==> config.mk <==
export PLATFORM = ihp-sg13g2
export DESIGN_NAME = proc_program_sequencer
export DESIGN_NICKNAME = d
export VERILOG_FILES = /design/src/rtl/proc_program_sequencer.sv
export SDC_FILE = /design/constraint.sdc
export NUM_CORES = 1
export LEC_CHECK = 0
export CAP_MARGIN = 20
export CORE_MARGIN = 20
export CORE_UTILIZATION = 55
export CTS_BUF_LIST = sg13g2_buf_16
export CTS_CLUSTER_SIZE = 6
export DETAILED_ROUTE_END_ITERATION = 12
export DONT_BUFFER_PORTS = 1
export PLACE_DENSITY = 0.77
export SETUP_SLACK_MARGIN = 0.2
export SYNTH_ARGS = -nofsm -noshare
export SYNTH_HDL_FRONTEND = slang
export SYNTH_SLANG_ARGS = --single-unit
==> constraint.sdc <==
create_clock -name execlk -period 1.5 [get_ports execlk]
set_clock_uncertainty 0.05 [all_clocks]
set_input_delay 0.075 -clock execlk [delete_from_list [all_inputs] [get_ports execlk]]
set_output_delay 0.075 -clock execlk [all_outputs]
set_load 0.1 [all_outputs]
==> src/rtl/proc_program_sequencer.sv <==
// ---------------------------------------------------------------------------
// proc_program_sequencer
//
// Host-side companion of the accumulator processor core. The host loads a
// program word by word into a small buffer. On a start request the sequencer
// holds the core in reset for RST_CYC cycles. It then replays each word onto
// the core data input and drives the fetch and execute strobes. For every
// word loaded with its capture bit set, the core output is returned to the
// host over a valid/ready result channel.
//
// Ports
//   execlk      sole clock, rising edge
//   rst         synchronous active-high reset
//   ld_valid    host program-word valid
//   ld_ready    buffer can accept a word (idle and not full)
//   ld_data     program word {opcode[31:28], operand[27:0]}
//   ld_cap      capture core output after this word executes
//   start       one-cycle run request
//   busy        run in progress
//   done        one-cycle pulse at run completion
//   words       number of loaded words
//   proc_data   core data input
//   proc_fetch  core fetch strobe
//   proc_exec   core execute strobe
//   proc_y      core output-buffer enable
//   proc_rst    core reset
//   proc_dout   core data output
//   res_valid   captured result available
//   res_data    captured result
//   res_ready   host accepts result
//   run_cycles  busy-cycle counter, present only with the option below
//
// Option macro: PROC_SEQ_CYCLE_CNT_EN
//   Adds run_cycles[31:0]. It counts the cycles with busy=1 and saturates at
//   all ones. It is cleared on an accepted start and on rst, and it holds
//   after the run finishes.
// ---------------------------------------------------------------------------
module proc_program_sequencer #(
  parameter int DEPTH   = 16,
  parameter int AW      = 4,
  parameter int RST_CYC = 2
) (
  input  logic          execlk,
  input  logic          rst,
  input  logic          ld_valid,
  output logic          ld_ready,
  input  logic [31:0]   ld_data,
  input  logic          ld_cap,
  input  logic          start,
  output logic          busy,
  output logic          done,
  output logic [AW:0]   words,
  output logic [31:0]   proc_data,
  output logic          proc_fetch,
  output logic          proc_exec,
  output logic          proc_y,
  output logic          proc_rst,
  input  logic [31:0]   proc_dout,
  output logic          res_valid,
  output logic [31:0]   res_data,
`ifdef PROC_SEQ_CYCLE_CNT_EN
  output logic [31:0]   run_cycles,
`endif
  input  logic          res_ready
);

  localparam int CW = (RST_CYC > 1) ? $clog2(RST_CYC) : 1;
  localparam logic [CW-1:0] RstLast = CW'(RST_CYC - 1);
  localparam logic [AW:0]   DepthW  = (AW+1)'(DEPTH);
  localparam logic [AW:0]   OneW    = (AW+1)'(1);

  typedef enum logic [3:0] {
    IDLE,
    RSTC,
    FETCH,
    EXEC,
    SETTLE,
    CAPT,
    WAITR,
    NEXT,
    FIN
  } state_t;

  state_t          state_q, state_d;
  logic [AW-1:0]   ptr_q, ptr_d;
  logic [AW:0]     words_q, words_d;
  logic [CW-1:0]   rcnt_q, rcnt_d;
  logic [31:0]     pdata_q, pdata_d;
  logic            resValid_q, resValid_d;
  logic [31:0]     resData_q, resData_d;

  logic [31:0]     buf_q [DEPTH];
  logic            cap_q [DEPTH];

  logic            startAcc;
  logic            ldAcc;
  logic            lastWord;

  // A start is honoured only in IDLE with something loaded. It takes
  // priority over a word offered in the same cycle.
  assign startAcc = (state_q == IDLE) && start && (words_q != '0);
  assign ld_ready = (state_q == IDLE) && (words_q < DepthW);
  assign ldAcc    = ld_valid && ld_ready && !startAcc;
  assign lastWord = ({1'b0, ptr_q} == (words_q - OneW));

  // Program buffer storage. Its contents are don't-care after reset, so it
  // carries no reset.
  always_ff @(posedge execlk) begin
    if (ldAcc) begin
      buf_q[words_q[AW-1:0]] <= ld_data;
      cap_q[words_q[AW-1:0]] <= ld_cap;
    end
  end

  // Control state register.
  always_ff @(posedge execlk) begin
    if (rst) begin
      state_q    <= IDLE;
      ptr_q      <= '0;
      words_q    <= '0;
      rcnt_q     <= '0;
      pdata_q    <= '0;
      resValid_q <= 1'b0;
      resData_q  <= '0;
    end else begin
      state_q    <= state_d;
      ptr_q      <= ptr_d;
      words_q    <= words_d;
      rcnt_q     <= rcnt_d;
      pdata_q    <= pdata_d;
      resValid_q <= resValid_d;
      resData_q  <= resData_d;
    end
  end

  // Next-state logic. Each word walks FETCH -> EXEC -> SETTLE. It then goes
  // through CAPT -> WAITR when flagged, and ends in NEXT. The core output is
  // sampled on the edge leaving CAPT.
  always_comb begin
    state_d    = state_q;
    ptr_d      = ptr_q;
    words_d    = words_q;
    rcnt_d     = rcnt_q;
    pdata_d    = pdata_q;
    resValid_d = resValid_q;
    resData_d  = resData_q;

    case (state_q)
      IDLE: begin
        if (startAcc) begin
          state_d = RSTC;
          ptr_d   = '0;
          rcnt_d  = '0;
        end else if (ldAcc) begin
          words_d = words_q + OneW;
        end
      end
      RSTC: begin
        if (rcnt_q == RstLast) begin
          state_d = FETCH;
        end else begin
          rcnt_d = rcnt_q + CW'(1);
        end
      end
      FETCH: begin
        pdata_d = buf_q[ptr_q];
        state_d = EXEC;
      end
      EXEC: begin
        state_d = SETTLE;
      end
      SETTLE: begin
        state_d = cap_q[ptr_q] ? CAPT : NEXT;
      end
      CAPT: begin
        resData_d  = proc_dout;
        resValid_d = 1'b1;
        state_d    = WAITR;
      end
      WAITR: begin
        if (resValid_q && res_ready) begin
          resValid_d = 1'b0;
          state_d    = NEXT;
        end
      end
      NEXT: begin
        if (lastWord) begin
          state_d = FIN;
        end else begin
          ptr_d   = ptr_q + AW'(1);
          state_d = FETCH;
        end
      end
      FIN: begin
        words_d = '0;
        state_d = IDLE;
      end
      default: begin
        state_d = IDLE;
      end
    endcase
  end

  // Moore outputs decoded from the state. proc_data shows the buffer word
  // directly during FETCH. It then holds the copy registered in FETCH
  // until the next fetch.
  assign busy       = (state_q != IDLE) && (state_q != FIN);
  assign done       = (state_q == FIN);
  assign words      = words_q;
  assign proc_data  = (state_q == FETCH) ? buf_q[ptr_q] : pdata_q;
  assign proc_fetch = (state_q == FETCH);
  assign proc_exec  = (state_q == EXEC);
  assign proc_y     = ((state_q == SETTLE) && cap_q[ptr_q]) || (state_q == CAPT);
  assign proc_rst   = (state_q == IDLE) || (state_q == RSTC);
  assign res_valid  = resValid_q;
  assign res_data   = resData_q;

`ifdef PROC_SEQ_CYCLE_CNT_EN
  logic [31:0] cyc_q;

  // Busy-cycle counter. It saturates instead of wrapping.
  always_ff @(posedge execlk) begin
    if (rst || startAcc) begin
      cyc_q <= '0;
    end else if (busy && (cyc_q != 32'hFFFF_FFFF)) begin
      cyc_q <= cyc_q + 32'd1;
    end
  end

  assign run_cycles = cyc_q;
`endif

endmodule

# Word level (Yosys, flattened, before mapping)
# Memories as Yosys holds them, arrays and structs flattened. A register that Yosys moved wholly into a read port is not among the register bits.
# Cells that the tools add are included.
[classes] add_sub_neg=4 n_lt_le_gt_ge=1 n_eq_ne=16 muxes=24 reduce_logical=23
[ops] operator="4-bit 2-to-1 mux" count=10
[ops] operator="32-bit 2-to-1 mux" count=1
[ops] operator="4-bit one-hot mux with 8 select lines" count=1
[ops] operator="4-bit by 3-bit equality test with 1-bit output, second input constant" count=4
[ops] operator="2-bit != test, second input constant" count=6
[ops] operator="5-bit 2-to-1 mux" count=2
[ops] operator="5-bit one-hot mux with 2 select lines" count=1
[ops] operator="3-bit AND reduction" count=3
[ops] operator="4-bit by 2-bit equality test with 1-bit output, second input constant" count=2
[ops] operator="1-bit logical AND" count=8
[ops] operator="4-bit one-hot mux with 2 select lines" count=1
[ops] operator="2-bit nonzero test" count=4
[ops] operator="5-bit by 1-bit adder with 5-bit output, second input constant" count=1
[ops] operator="4-bit by 5-bit equality test with 1-bit output" count=1
[ops] operator="5-bit < comparator, second input constant" count=1
[ops] operator="1-bit 2-to-1 mux" count=5
[ops] operator="5-bit nonzero test" count=1
[ops] operator="5-bit by 1-bit subtractor with 5-bit output, second input constant" count=1
[ops] operator="4-bit by 1-bit adder with 4-bit output, second input constant" count=1
[ops] operator="4-bit by 1-bit equality test with 1-bit output, second input constant" count=1
[ops] operator="4-bit equality test, second input constant" count=1
[ops] operator="4-bit logical NOT" count=1
[ops] operator="4-bit != test, second input constant" count=1
[ops] operator="1-bit one-hot mux with 2 select lines" count=2
[ops] operator="other kinds (6)" count=8
[word_totals] register_bits=79 mem_bits_rw=528 in_bits=70 wordCells=77 memories=2
[mem_list] name="buf_q" words=16 word_bits=32 read_ports=1 rd_clocked_by_memory_dff=1 wr=1 line_no="92" text="logic [31:0] buf_q [DEPTH];"
[mem_list] name="cap_q" words=16 word_bits=1 read_ports=1 rd_clocked_by_memory_dff=1 wr=1 line_no="93" text="logic cap_q [DEPTH];"

# Logic depth before layout (Yosys ltp)
# Gate-level depths: netlist of run 1.
[depth] word_depth=8 depth_mapped=12 depth_no_buf=6

# Worst setup path after synthesis of run 1
# Ideal clock, no wire load.
[synth_timing] path_type="register to register" startpoint="register (tool-made name)" endpoint="register pdata_q[13] (read register of buf_q)" setup_ps=125 t_arrival_ps=1995 required_ps=1325 path_slack_ps=-670 stages_incl_launch_ff=8 n_path_buf=2 path_cell_list="dfrbpq_1 > buf_1 > buf_1 > mux4_1 > mux2_1 > nand3_1 > nand3_1 > and2_1"
[synth_lines] element="end, declared" line_no="88" text="logic [31:0] pdata_q, pdata_d;"

# Worst setup path after layout of run 1
[layout_timing] startpoint="register state_q[1]" endpoint="register pdata_q[22] (read register of buf_q)"
[layout_via] elab_chain_cells=2
[layout_lines] element="start, declared" line_no="84" text="state_t state_q, state_d;"
[layout_lines] element="start signal, assigned" line_no="126" text="state_q <= state_d;"
[layout_lines] element="4-bit by 2-bit equality test with 1-bit output" line_no="148" text="case (state_q)"
[layout_lines] element="32-bit 2-to-1 mux"
# Every way passes these cells.
# A chain may end at the register's enable or synchronous reset.

==> results of run 1 <==
==> per-layer routing <==
layer | vias to the layer above | global-route usage (%)
Metal1 | 9475 | -
Metal2 | 11100 | 31.5
Metal3 | 1359 | 18.1
Metal4 | 19 | 0.506
Metal5 | - | 0
==> registers in the layout (all words and copies together), names as in the netlist, named ones only <==
| name | count |
|---|---|
| buf_q | 512 |
| cap_q | 16 |
| pdata_q | 32 |
| ptr_q | 4 |
| rcnt_q | 1 |
| res_data | 32 |
| res_valid | 1 |
| state_q | 4 |
| words | 5 |
==> layout make-up <==
cell class	instances	share of cell area, %
Clock buffer	129	7.93
Timing Repair Buffer	718	19.0
Tie cell	611	6.01
Multi-Input combinational cell	1081	26.2
Sequential cell	611	40.6
Clock inverter	11	0.0812
Inverter	13	0.145
==> cells by family after synthesis <==
group / share of synthesized area, %
flops: 58.4
compound gates: 2.07
xor+xnor: 0.198
mux: 31.0
simple gates: 3.77
other cells: 0.0142
buf+inv: 4.54
==> how the worst max path moves through the flow <==
stage | to
floorplan | pdata_q[13]$_SDFF_PP0_
global placement | buf_q[0][5]$_DFFE_PP_
detailed placement | proc_data[26]
CTS | proc_data[8]
global route | pdata_q[6]$_SDFF_PP0_
finish | pdata_q[22]$_SDFF_PP0_
==> per-stage QoR <==
stage	area [um2]	setup slack [ns]	util [%]	hold WS (ns)
after detailed placement	59300	-0.221	64.3	0.117
after global routing	73700	-0.577	80.0	0.123
after floorplan	56900	-0.240	-	0.131
after global placement	59300	-0.0717	64.3	0.115
final	73700	-0.520	80.0	0.165
after CTS	70500	-0.316	76.5	-0.301
==> where the power goes <==
part           switching (mW)  internal, mW
clock                    6.04          12.5
sequential              0.803          24.7
combinational            4.76          5.04
total                    11.6          42.2
==> worst register-to-register path, stage delays in order (launching register included) <==
cell and delay (ns):
dfrbpq_2 0.21, buf_8 0.08, nand2b_1 0.08, nand3b_1 0.16, buf_4 0.13, nor2_2 0.07, buf_8 0.12, buf_2 0.11
a22oi_1 0.11, buf_1 0.10, buf_1 0.08, buf_2 0.09, buf_1 0.06, buf_1 0.06, buf_1 0.06, buf_1 0.06
buf_1 0.08, a21oi_1 0.14
==> timing repair <==
action,CTS,global route
endpoints found under the hold margin,606,74
pin swaps,78,41
endpoints found under the setup margin,641,647
setup buffers,183,74
resized for setup,263,191
hold buffers,54,17
==> placed cells by master (no fill, tap or decap), drive strengths merged, types with 2 or more instances in the layout <==
master / synthesis / routed
or4: 2 / 2
nor4: 3 / 3
or3: 2 / 2
nand4: 2 / 2
nor2b: 5 / 5
nand3: 17 / 17
mux2: 601 / 601
dfrbpq: 611 / 611
buf: 218 / 777
a21oi: 64 / 64
nand2: 144 / 144
mux4: 130 / 130
or2: 3 / 3
a21o: 6 / 6
and2: 9 / 9
dlygate4sd3: 0 / 70
nand3b: 6 / 6
inv: 13 / 24
nor2: 17 / 17
a221oi: 2 / 2
xnor2: 6 / 6
tiehi: 1 / 611
nand2b: 3 / 3
a22oi: 28 / 28
nor3: 20 / 20
o21ai: 8 / 8
==> flow_metrics.env, run 1 <==
export IMPL_status="finished with violations"
export IMPL_violations="max-fanout violations, negative setup slack"
export IMPL_p_leak_nw=2070
export IMPL_path_cells="buf_8 > nand2b_1 > nand3b_1 > buf_4 > nor2_2 > buf_8 > buf_2 > a22oi_1 > buf_1 > buf_1 > buf_2 > buf_1 > buf_1 > buf_1 > buf_1 > buf_1 > a21oi_1"
export IMPL_worst_setup_path_type="flop to flop"
export IMPL_timing_final_crit_share_pct=135
export IMPL_root_buffer="buf_16"
export IMPL_synth_ff_type="dfrbpq_1"
export IMPL_rows=80
export IMPL_die_area_um2=119000
export IMPL_route_metal3_wl_mm=54.9
export IMPL_area_growth_syn_to_layout_pct=44.0
export IMPL_layout_nets=3225
export IMPL_yosys_area_top_type_share_pct=58.4
export IMPL_io_buffers=0
export IMPL_tap_cells=0
export IMPL_wl_mm=142
export IMPL_dp_cells=2639
export IMPL_grt_max_degree=69
export IMPL_cts_max_path_buffers=3
export IMPL_grt_pass1_vias=20200
export IMPL_slew_headroom_pct=82.0
export IMPL_clock_latency_ns=0.35
export IMPL_wl_per_cell_um=44.7
export IMPL_fmax_mhz=495
export IMPL_firstDrtPassIters=5
export IMPL_worst_pin_slew_ns=0.451
export IMPL_ant_nets=0
export IMPL_numCtsBuffers=119
export IMPL_synth_common_cells="611 x dfrbpq_1, 601 x mux2_1, 144 x nand2_1"
export IMPL_drc=0
export IMPL_htreeDepth=4
export IMPL_register_area_um2=30000
export IMPL_diodes=0
export IMPL_tns_ns=-161.74
export IMPL_crit_cells=17
export IMPL_synth_area_um2=51200
export IMPL_yosys_area_top_type="dfrbpq_1"
export IMPL_drv_fanout=2
export IMPL_clk_pin_slew_ns=0.03
export IMPL_fill_cells=2452
export IMPL_final_cells=3174
export IMPL_holdPathStages=3
export IMPL_ir_drop_v=0.0140
export IMPL_grt_use_total_pct=12.2
export IMPL_slowest_delay_ns=0.21
export IMPL_reg2reg_to="pdata_q[22]$_SDFF_PP0_"
export IMPL_critPathRequiredTime_ns=1.64
export IMPL_grt_pass1_wl_mm=166
export IMPL_core_area_um2=92200
export IMPL_r2r_cells=17
export IMPL_place_congestion=0.479
export IMPL_synth_warnings=1
export IMPL_start_util_pct=55.6
export IMPL_rsz0062_at_grt="yes"
export IMPL_cts_num_sinks=611
export IMPL_timing_final_ws_setup_ns=-0.520
export IMPL_yosysMostFrequentCell="dfrbpq_1"
export IMPL_syn_area_per_cell_um2=26.6
export IMPL_dp_hpwl_mm=67.5
export IMPL_crit_path_top_delay_cell="dfrbpq_2"
export IMPL_critPathTopFamily="buffers and inverters"
export IMPL_design_portCount=147
export IMPL_cp_max_fo=7
export IMPL_slew_violations=0
export IMPL_min_to="res_data[31]$_SDFFE_PP0P_"
export IMPL_cp_startpoint="state_q[1]$_SDFFE_PP0P_"
export IMPL_worstSetupEndpointType="flop"
export IMPL_ys_seq_area_share_pct=58.4
export IMPL_syn_inst=1924
export IMPL_cellPowerDensity_nw_per_um2=730
export IMPL_multi_input_area_um2=19300
export IMPL_wl_metal2_mm=75.3
export IMPL_grt_remaining_overflow=0
export IMPL_die_w_um=345
export IMPL_drive_gt1_share_pct=18.5
export IMPL_drv_cap=0
export IMPL_route_metal4_wl_mm=11.7
export IMPL_num_vias=21900
export IMPL_top_layer_used="Metal5"
export IMPL_synthTopCellsByArea="dfrbpq_1 58%, mux2_1 21%, mux4_1 9.7%, nand2_1 2.0%, buf_1 1.9%"
export IMPL_worst_path_buf_inv=12
export IMPL_finalCriticalPeriod_ns=2.02
export IMPL_hold_start="proc_dout[31]"
export IMPL_startpoint_type="flop"
export IMPL_die_h_um=345
export IMPL_via_per_inst=6.91
export IMPL_ys_ff_latch=611
export IMPL_drtIter0Drc=1928
export IMPL_fin_total_pwr_mw=53.8
export IMPL_r2r_start="state_q[1]$_SDFFE_PP0P_"
export IMPL_reg2reg_setup_slack_ns=-0.52
export IMPL_worstPathArrival_ns=2.16
export IMPL_synth_cell_types=33
export IMPL_holdCritPathClass="input port to flop"
export IMPL_antenna_found_initial=1
export IMPL_setup_viol=592
export IMPL_hold_viol=0
export IMPL_path_common_cell="buf_1"
export IMPL_cts_tree="built"
No activity file was read; power rests on OpenSTA's default activity.
==> run 2, diff against run 1 <==
--- a/config.mk
+++ b/config.mk
@@ -5,6 +5,7 @@
 export SDC_FILE = /design/constraint.sdc
 export NUM_CORES = 1
 export LEC_CHECK = 0
+export ABC_AREA = 1
 export CAP_MARGIN = 20
 export CORE_MARGIN = 20
 export CORE_UTILIZATION = 55
@@ -13,7 +14,6 @@
 export DETAILED_ROUTE_END_ITERATION = 12
 export DONT_BUFFER_PORTS = 1
 export PLACE_DENSITY = 0.77
-export SETUP_SLACK_MARGIN = 0.2
 export SYNTH_ARGS = -nofsm -noshare
 export SYNTH_HDL_FRONTEND = slang
 export SYNTH_SLANG_ARGS = --single-unit
==> run 2 against run 1 <==
Compared with the run above:
- the run still ends with max-fanout violations, negative setup slack unresolved
- first-iteration DRC count up 130%
- clock-buffer cell count unchanged
- utilization up 3.8 points
==> flow_metrics.env, run 2 <==
export IMPL_yosysMostFrequentCell="o21ai_1"
export IMPL_grt_pass1_wl_mm=224
export IMPL_drv_cap=0
export IMPL_grt_max_degree=42
export IMPL_drv_fanout=2
export IMPL_cts_tree="built"
export IMPL_slew_headroom_pct=81.6
export IMPL_firstDrtPassIters=5
export IMPL_post_route_util_pct=83.8
export IMPL_drc=0
export IMPL_ys_seq_area_share_pct=56.3
export IMPL_reg2reg_setup_slack_ns=-0.52
export IMPL_htreeDepth=4
export IMPL_seq_power_share_pct=44.3
export IMPL_syn_area_per_cell_um2=15.7
export IMPL_dp_hpwl_mm=84.8
export IMPL_timing_final_crit_share_pct=135
export IMPL_core_area_um2=95100
export IMPL_die_w_um=351
export IMPL_p_int_mw=42.5
export IMPL_path_cells="buf_8 > buf_16 > buf_16 > buf_16 > nand2_1 > nand3_1 > nand2_1 > a21oi_1 > o21ai_1 > nand2_1 > nor2b_2 > buf_1 > nor2_2 > buf_8"
export IMPL_clk_pin_slew_ns=0.03
export IMPL_holdPathStages=3
export IMPL_cts_max_path_buffers=3
export IMPL_setup_viol=596
export IMPL_combPwrFrac_pct=23.7
export IMPL_critPathRequiredTime_ns=1.37
export IMPL_ant_nets=0
export IMPL_rsz0062_at_grt="yes"
export IMPL_grt_use_total_pct=15.6
export IMPL_synth_ff_type="dfrbpq_1"
export IMPL_drtIter0Drc=4499
export IMPL_die_h_um=351
export IMPL_synth_common_cells="755 x o21ai_1, 731 x nand2_1, 611 x dfrbpq_1"
export IMPL_synthTopCellsByArea="dfrbpq_1 56%, o21ai_1 13%, nand2_1 10%, a21oi_1 4.6%, nand3_1 3.6%"
export IMPL_tap_cells=0
export IMPL_dp_cells=4330
export IMPL_layout_common_cells="755 x o21ai_1, 611 x tiehi, 602 x dfrbpq_1"
export IMPL_placed_cell_area_um2=61700
export IMPL_slowest_delay_ns=0.21
export IMPL_holdCritPathClass="input port to flop"
export IMPL_grt_remaining_overflow=0
export IMPL_final_cells=4728
export IMPL_tns_ns=-134.92
export IMPL_worst_setup_path_type="flop to output port"
export IMPL_design_portCount=147
export IMPL_ys_ff_latch=611
export IMPL_yosys_area_top_type_share_pct=56.3
export IMPL_pwr_share_clk_pct=32.0
export IMPL_synth_area_um2=53200
export IMPL_wl_mm=197
export IMPL_grt_pass1_vias=28800
export IMPL_fill_cells=2352
export IMPL_layout_commonest_cell="o21ai_1"
export IMPL_finalCriticalPeriod_ns=2.03
export IMPL_wl_per_cell_um=41.7
export IMPL_area_growth_syn_to_layout_pct=49.7
export IMPL_timing_final_ws_setup_ns=-0.527
export IMPL_cellPowerDensity_nw_per_um2=736
export IMPL_largest_reg_flops=512
export IMPL_r2r_cells=19
export IMPL_clock_latency_ns=0.36
export IMPL_numCtsBuffers=119
export IMPL_io_buffers=0
export IMPL_place_congestion=0.461
export IMPL_worstSetupEndpointType="output port"
export IMPL_root_buffer="buf_16"
export IMPL_cts_num_sinks=611
export IMPL_yosys_area_top_type="dfrbpq_1"
export IMPL_num_vias=34700
export IMPL_hold_viol=0
export IMPL_antenna_found_initial=1
export IMPL_whs_ns=0.0832
export IMPL_syn_inst=3394
export IMPL_synth_cell_types=27
export IMPL_p_sw_mw=16.1
export IMPL_die_area_um2=123000
export IMPL_switching_share_pct=27.5
export IMPL_fmax_mhz=493
export IMPL_violations="max-fanout violations, negative setup slack"
export IMPL_ir_drop_v=0.0230
export IMPL_crit_path_top_delay_cell="dfrbpq_2"
export IMPL_cp_max_fo=8
export IMPL_start_util_pct=56.0
export IMPL_slew_violations=0
export IMPL_p_leak_nw=1960
export IMPL_via_per_inst=7.35
export IMPL_worst_pin_slew_ns=0.461
export IMPL_synth_warnings=1
export IMPL_rows=81
export IMPL_status="finished with violations"
export IMPL_worstPathArrival_ns=1.90
export IMPL_stdcell_area_um2=79700
export IMPL_startpoint_type="flop"
export IMPL_drive_gt1_share_pct=21.0
export IMPL_layout_nets=4780
run 2: cell count changes after synthesis, sizes merged, moves of 83 or more:
cell	before	now
nor2	17	116
mux4	130	0
o21ai	8	755
a21oi	64	268
nand2	144	742
mux2	601	0
nand3	17	212
inv	13	265
buf	218	301
run 2: power groups by stage:
stage	registers, mW	clock network, mW	logic, mW
after floorplan	25.8	0	6.57
after global placement	25.8	0	10.1
after detailed placement	25.9	0	10.2
after CTS	25.7	18.0	11.7
after global routing	26.1	19.1	14.5
final	26.0	18.7	13.9
run 2: path summary, 6_finish.rpt:
kind                         start                      to
min reg2reg  buf_q[5][6]$_DFFE_PP_   buf_q[5][6]$_DFFE_PP_
max reg2reg                   flop  pdata_q[11]$_SDFF_PP0_
max                           flop            proc_data[0]
min                     ld_data[4]   buf_q[4][4]$_DFFE_PP_
run 2: critical path, delay by kind of cell (launching register included):
family / cells / cell delay [ns]
flip-flops: 1 / 0.21
buffers and inverters: 6 / 0.57
AO/OA/AOI/OAI: 2 / 0.17
AND/OR/NAND/NOR: 6 / 0.57
run 2: cells by family after synthesis:
group           share of synthesized area, %
buf+inv                                 8.57
xor+xnor                               0.136
flops                                   56.3
other cells                           0.0136
simple gates                            17.1
compound gates                          17.9
run 2: timing repair:
item / CTS / global route
hold endpoints to repair: 242 / 41
setup buffers: 164 / 102
hold buffers: 68 / 3
resized for setup: 600 / 486
setup endpoints to repair: 328 / 593
pin swaps: 132 / 168
run 2: routing by layer:
layer	global-route usage [%]	wire length, um
Metal2	41.6	88400
Metal3	20.8	67700
Metal4	2.36	39900
Metal5	0.0638	1210
run 2: cell type report:
cell class                 count  area, um2  share of cell area, %
multi-input combinational   2216      20000                   25.1
tie                          611       4430                   5.57
timing repair buffer         886      17900                   22.4
clock inverter                 6       32.7                 0.0410
clock buffer                 129       5850                   7.35
inverter                     265       1480                   1.86
antenna                        4       21.8                 0.0273
sequential                   611      29900                   37.6
run 2: through the flow:
| step | setup slack [ns] | power (mW) |
|---|---|---|
| 2_1_floorplan | -0.219 | 32.4 |
| 3_3_place_gp | -0.0527 | 35.9 |
| 3_5_place_dp | -0.268 | 36.1 |
| 4_1_cts | -0.243 | 55.4 |
| 5_1_grt | -0.628 | 59.6 |
| 6_report | -0.527 | 58.6 |
==> run 3, diff against run 2 <==
--- a/config.mk
+++ b/config.mk
@@ -5,7 +5,6 @@
 export SDC_FILE = /design/constraint.sdc
 export NUM_CORES = 1
 export LEC_CHECK = 0
-export ABC_AREA = 1
 export CAP_MARGIN = 20
 export CORE_MARGIN = 20
 export CORE_UTILIZATION = 55
==> run 3 against run 2 <==
Compared with the run above:
- the flow still finishes with violations (max-fanout violations, negative setup slack)
- hold slack better by 0.037 ns
- worst setup slack better by 0.11 ns
- clock power is 3% lower
- utilization is 5.5 points lower
- maximum frequency is 5.6% higher
- combinational power is 35% lower
- global-route usage is 4.0 points lower
- via count is 42% lower
- critical path type is now flop to flop
- critical endpoint is now pdata_q[31]$_SDFF_PP0_
- largest power group unchanged
==> flow_metrics.env, run 3 (same netlist as run 1, synthesis figures left out) <==
export IMPL_wl_mm=123
export IMPL_design_portCount=147
export IMPL_firstDrtPassIters=5
export IMPL_crit_path_top_delay_cell="dfrbpq_2"
export IMPL_path_common_cell="buf_1"
export IMPL_htreeDepth=4
export IMPL_root_buffer="buf_16"
export IMPL_io_buffers=0
export IMPL_worst_pin_slew_ns=0.454
export IMPL_ir_drop_v=0.0157
export IMPL_slowest_delay_ns=0.19
export IMPL_num_vias=20000
export IMPL_grt_remaining_overflow=0
export IMPL_dp_hpwl_mm=68.9
export IMPL_cp_max_fo=6
export IMPL_layout_nets=3170
export IMPL_die_w_um=345
export IMPL_violations="max-fanout violations, negative setup slack"
export IMPL_ant_nets=0
export IMPL_reg2reg_setup_slack_ns=-0.42
export IMPL_largest_reg_flops=512
export IMPL_holdPathStages=2
export IMPL_r2r_cells=17
export IMPL_cts_num_sinks=611
export IMPL_tap_cells=0
export IMPL_drc=0
export IMPL_fmax_mhz=521
export IMPL_drv_fanout=2
export IMPL_seq_power_share_pct=48.4
export IMPL_whs_ns=0.120
export IMPL_switching_share_pct=20.3
export IMPL_die_h_um=345
export IMPL_setup_viol=590
export IMPL_p_int_mw=41.8
export IMPL_die_area_um2=119000
export IMPL_cts_tree="built"
export IMPL_placed_cell_area_um2=59200
export IMPL_grt_pass1_wl_mm=159
export IMPL_rsz0062_at_grt="yes"
export IMPL_fin_total_pwr_mw=52.5
export IMPL_combPwrFrac_pct=17.1
export IMPL_timing_final_ws_setup_ns=-0.420
export IMPL_slew_violations=0
export IMPL_place_congestion=0.480
export IMPL_min_to="res_valid$_SDFFE_PP0P_"
export IMPL_grt_use_total_pct=11.6
export IMPL_drtIter0Drc=1677
export IMPL_worstPathArrival_ns=2.08
export IMPL_p_sw_mw=10.7
export IMPL_path_cells="buf_2 > nand2b_1 > nand3b_1 > buf_8 > nor2_2 > buf_8 > buf_2 > a22oi_1 > buf_1 > buf_1 > buf_1 > buf_1 > buf_1 > buf_1 > buf_1 > buf_1 > a21oi_1"
export IMPL_worst_setup_path_type="flop to flop"
export IMPL_area_growth_syn_to_layout_pct=40.9
export IMPL_antenna_found_initial=0
export IMPL_hold_viol=0
export IMPL_tns_ns=-116.78
export IMPL_holdCritPathClass="input port to flop"
export IMPL_p_leak_nw=2080
export IMPL_via_per_inst=6.42
export IMPL_finalCriticalPeriod_ns=1.92
export IMPL_status="finished with violations"
export IMPL_hold_start="rst"
export IMPL_fill_cells=2815
export IMPL_layout_common_cells="611 x tiehi, 600 x dfrbpq_1, 596 x mux2_1"
export IMPL_cts_max_path_buffers=3
export IMPL_clk_pin_slew_ns=0.03
export IMPL_worstSetupEndpointType="flop"
export IMPL_r2r_start="state_q[1]$_SDFFE_PP0P_"
export IMPL_cellPowerDensity_nw_per_um2=728
export IMPL_diodes=0
export IMPL_numCtsBuffers=119
export IMPL_drive_gt1_share_pct=17.0
export IMPL_start_util_pct=55.6
export IMPL_core_area_um2=92200
export IMPL_clock_latency_ns=0.35
export IMPL_critPathRequiredTime_ns=1.66
export IMPL_timing_final_crit_share_pct=128
export IMPL_reg2reg_to="pdata_q[31]$_SDFF_PP0_"
export IMPL_wl_per_cell_um=39.5
export IMPL_startpoint_type="flop"
export IMPL_pwr_share_clk_pct=34.4
export IMPL_slew_headroom_pct=81.9
export IMPL_drv_cap=0
export IMPL_stdcell_area_um2=72200
export IMPL_grt_pass1_vias=19800
export IMPL_layout_commonest_cell="tiehi"
export IMPL_rows=80
export IMPL_post_place_ws_ns=-0.109
export IMPL_grt_max_degree=69
## run 3: cell types whose count changed in the layout (fill, tap and decap cells not counted), moves of 87 or more
cell and delta:
nand2_1 -489, buf_8 -87, mux4_1 +130, a21oi_1 -132, mux2_1 +596, nand3_1 -195
inv_1 -245, o21ai_1 -747, nand2_2 -109
## run 3: repair_timing
action,4_1_cts,5_1_grt
pin swaps,75,48
hold buffers,73,2
setup buffers,150,75
endpoints found under the hold margin,605,68
gates resized for setup,228,138
setup endpoints to repair,354,618
## run 3: worst max-delay path by stage
stage / start / to / slack [ns] / cells past startpoint
floorplan: state_q[3]$_SDFFE_PP0P_ / pdata_q[13]$_SDFF_PP0_ / -0.27 / 8
global placement: state_q[1]$_SDFFE_PP0P_ / buf_q[5][23]$_DFFE_PP_ / -0.13 / 8
detailed placement: state_q[1]$_SDFFE_PP0P_ / buf_q[1][21]$_DFFE_PP_ / -0.11 / 7
CTS: flop / proc_data[9] / -0.30 / 8
global route: flop / pdata_q[31]$_SDFF_PP0_ / -0.57 / 15
finish: state_q[1]$_SDFFE_PP0P_ / pdata_q[31]$_SDFF_PP0_ / -0.42 / 17
## run 3: cell type report
type                       instances  area [um2]  area share (%)
clock buffer                     129        5850            8.11
clock inverter                     7        38.1          0.0528
inverter                          13        85.3           0.118
multi-input combinational       1081       19300            26.8
sequential                       611       30000            41.5
tie                              611        4430            6.14
timing repair buffer             663       12500            17.3
## run 3: per-layer routing
layer	vias up	routed length [um]	global-route usage (%)	share of wire (%)
Metal1	9367	-	-	-
Metal2	9761	68800	31.0	56
Metal3	866	45400	16.4	37
Metal4	10	8720	0.681	7.1
Metal5	-	49	0	0.040
## run 3: per-stage QoR
step / instances / utilization (%)
after floorplan: 2534 / -
after global placement: 2654 / 64.2
after detailed placement: 2654 / 64.2
after CTS: 3007 / 75.7
after global routing: 3115 / 78.3
final: 3115 / 78.3
## run 3: critical path, delay by kind of cell, from the launching register on
kind,cells,cell delay [ns]
AOI/OAI and AO/OA,2,0.17
buffers and inverters,12,1.07
DFF,1,0.19
and+or+nand+nor,3,0.30
## run 3: power groups by stage
stage,clock (mW),combinational [mW],sequential [mW]
final,18.1,9.01,25.4
after CTS,17.9,8.26,25.4
after detailed placement,0,7.17,25.5
after floorplan,0,5.08,25.4
after global placement,0,7.06,25.4
after global routing,18.7,9.40,25.5
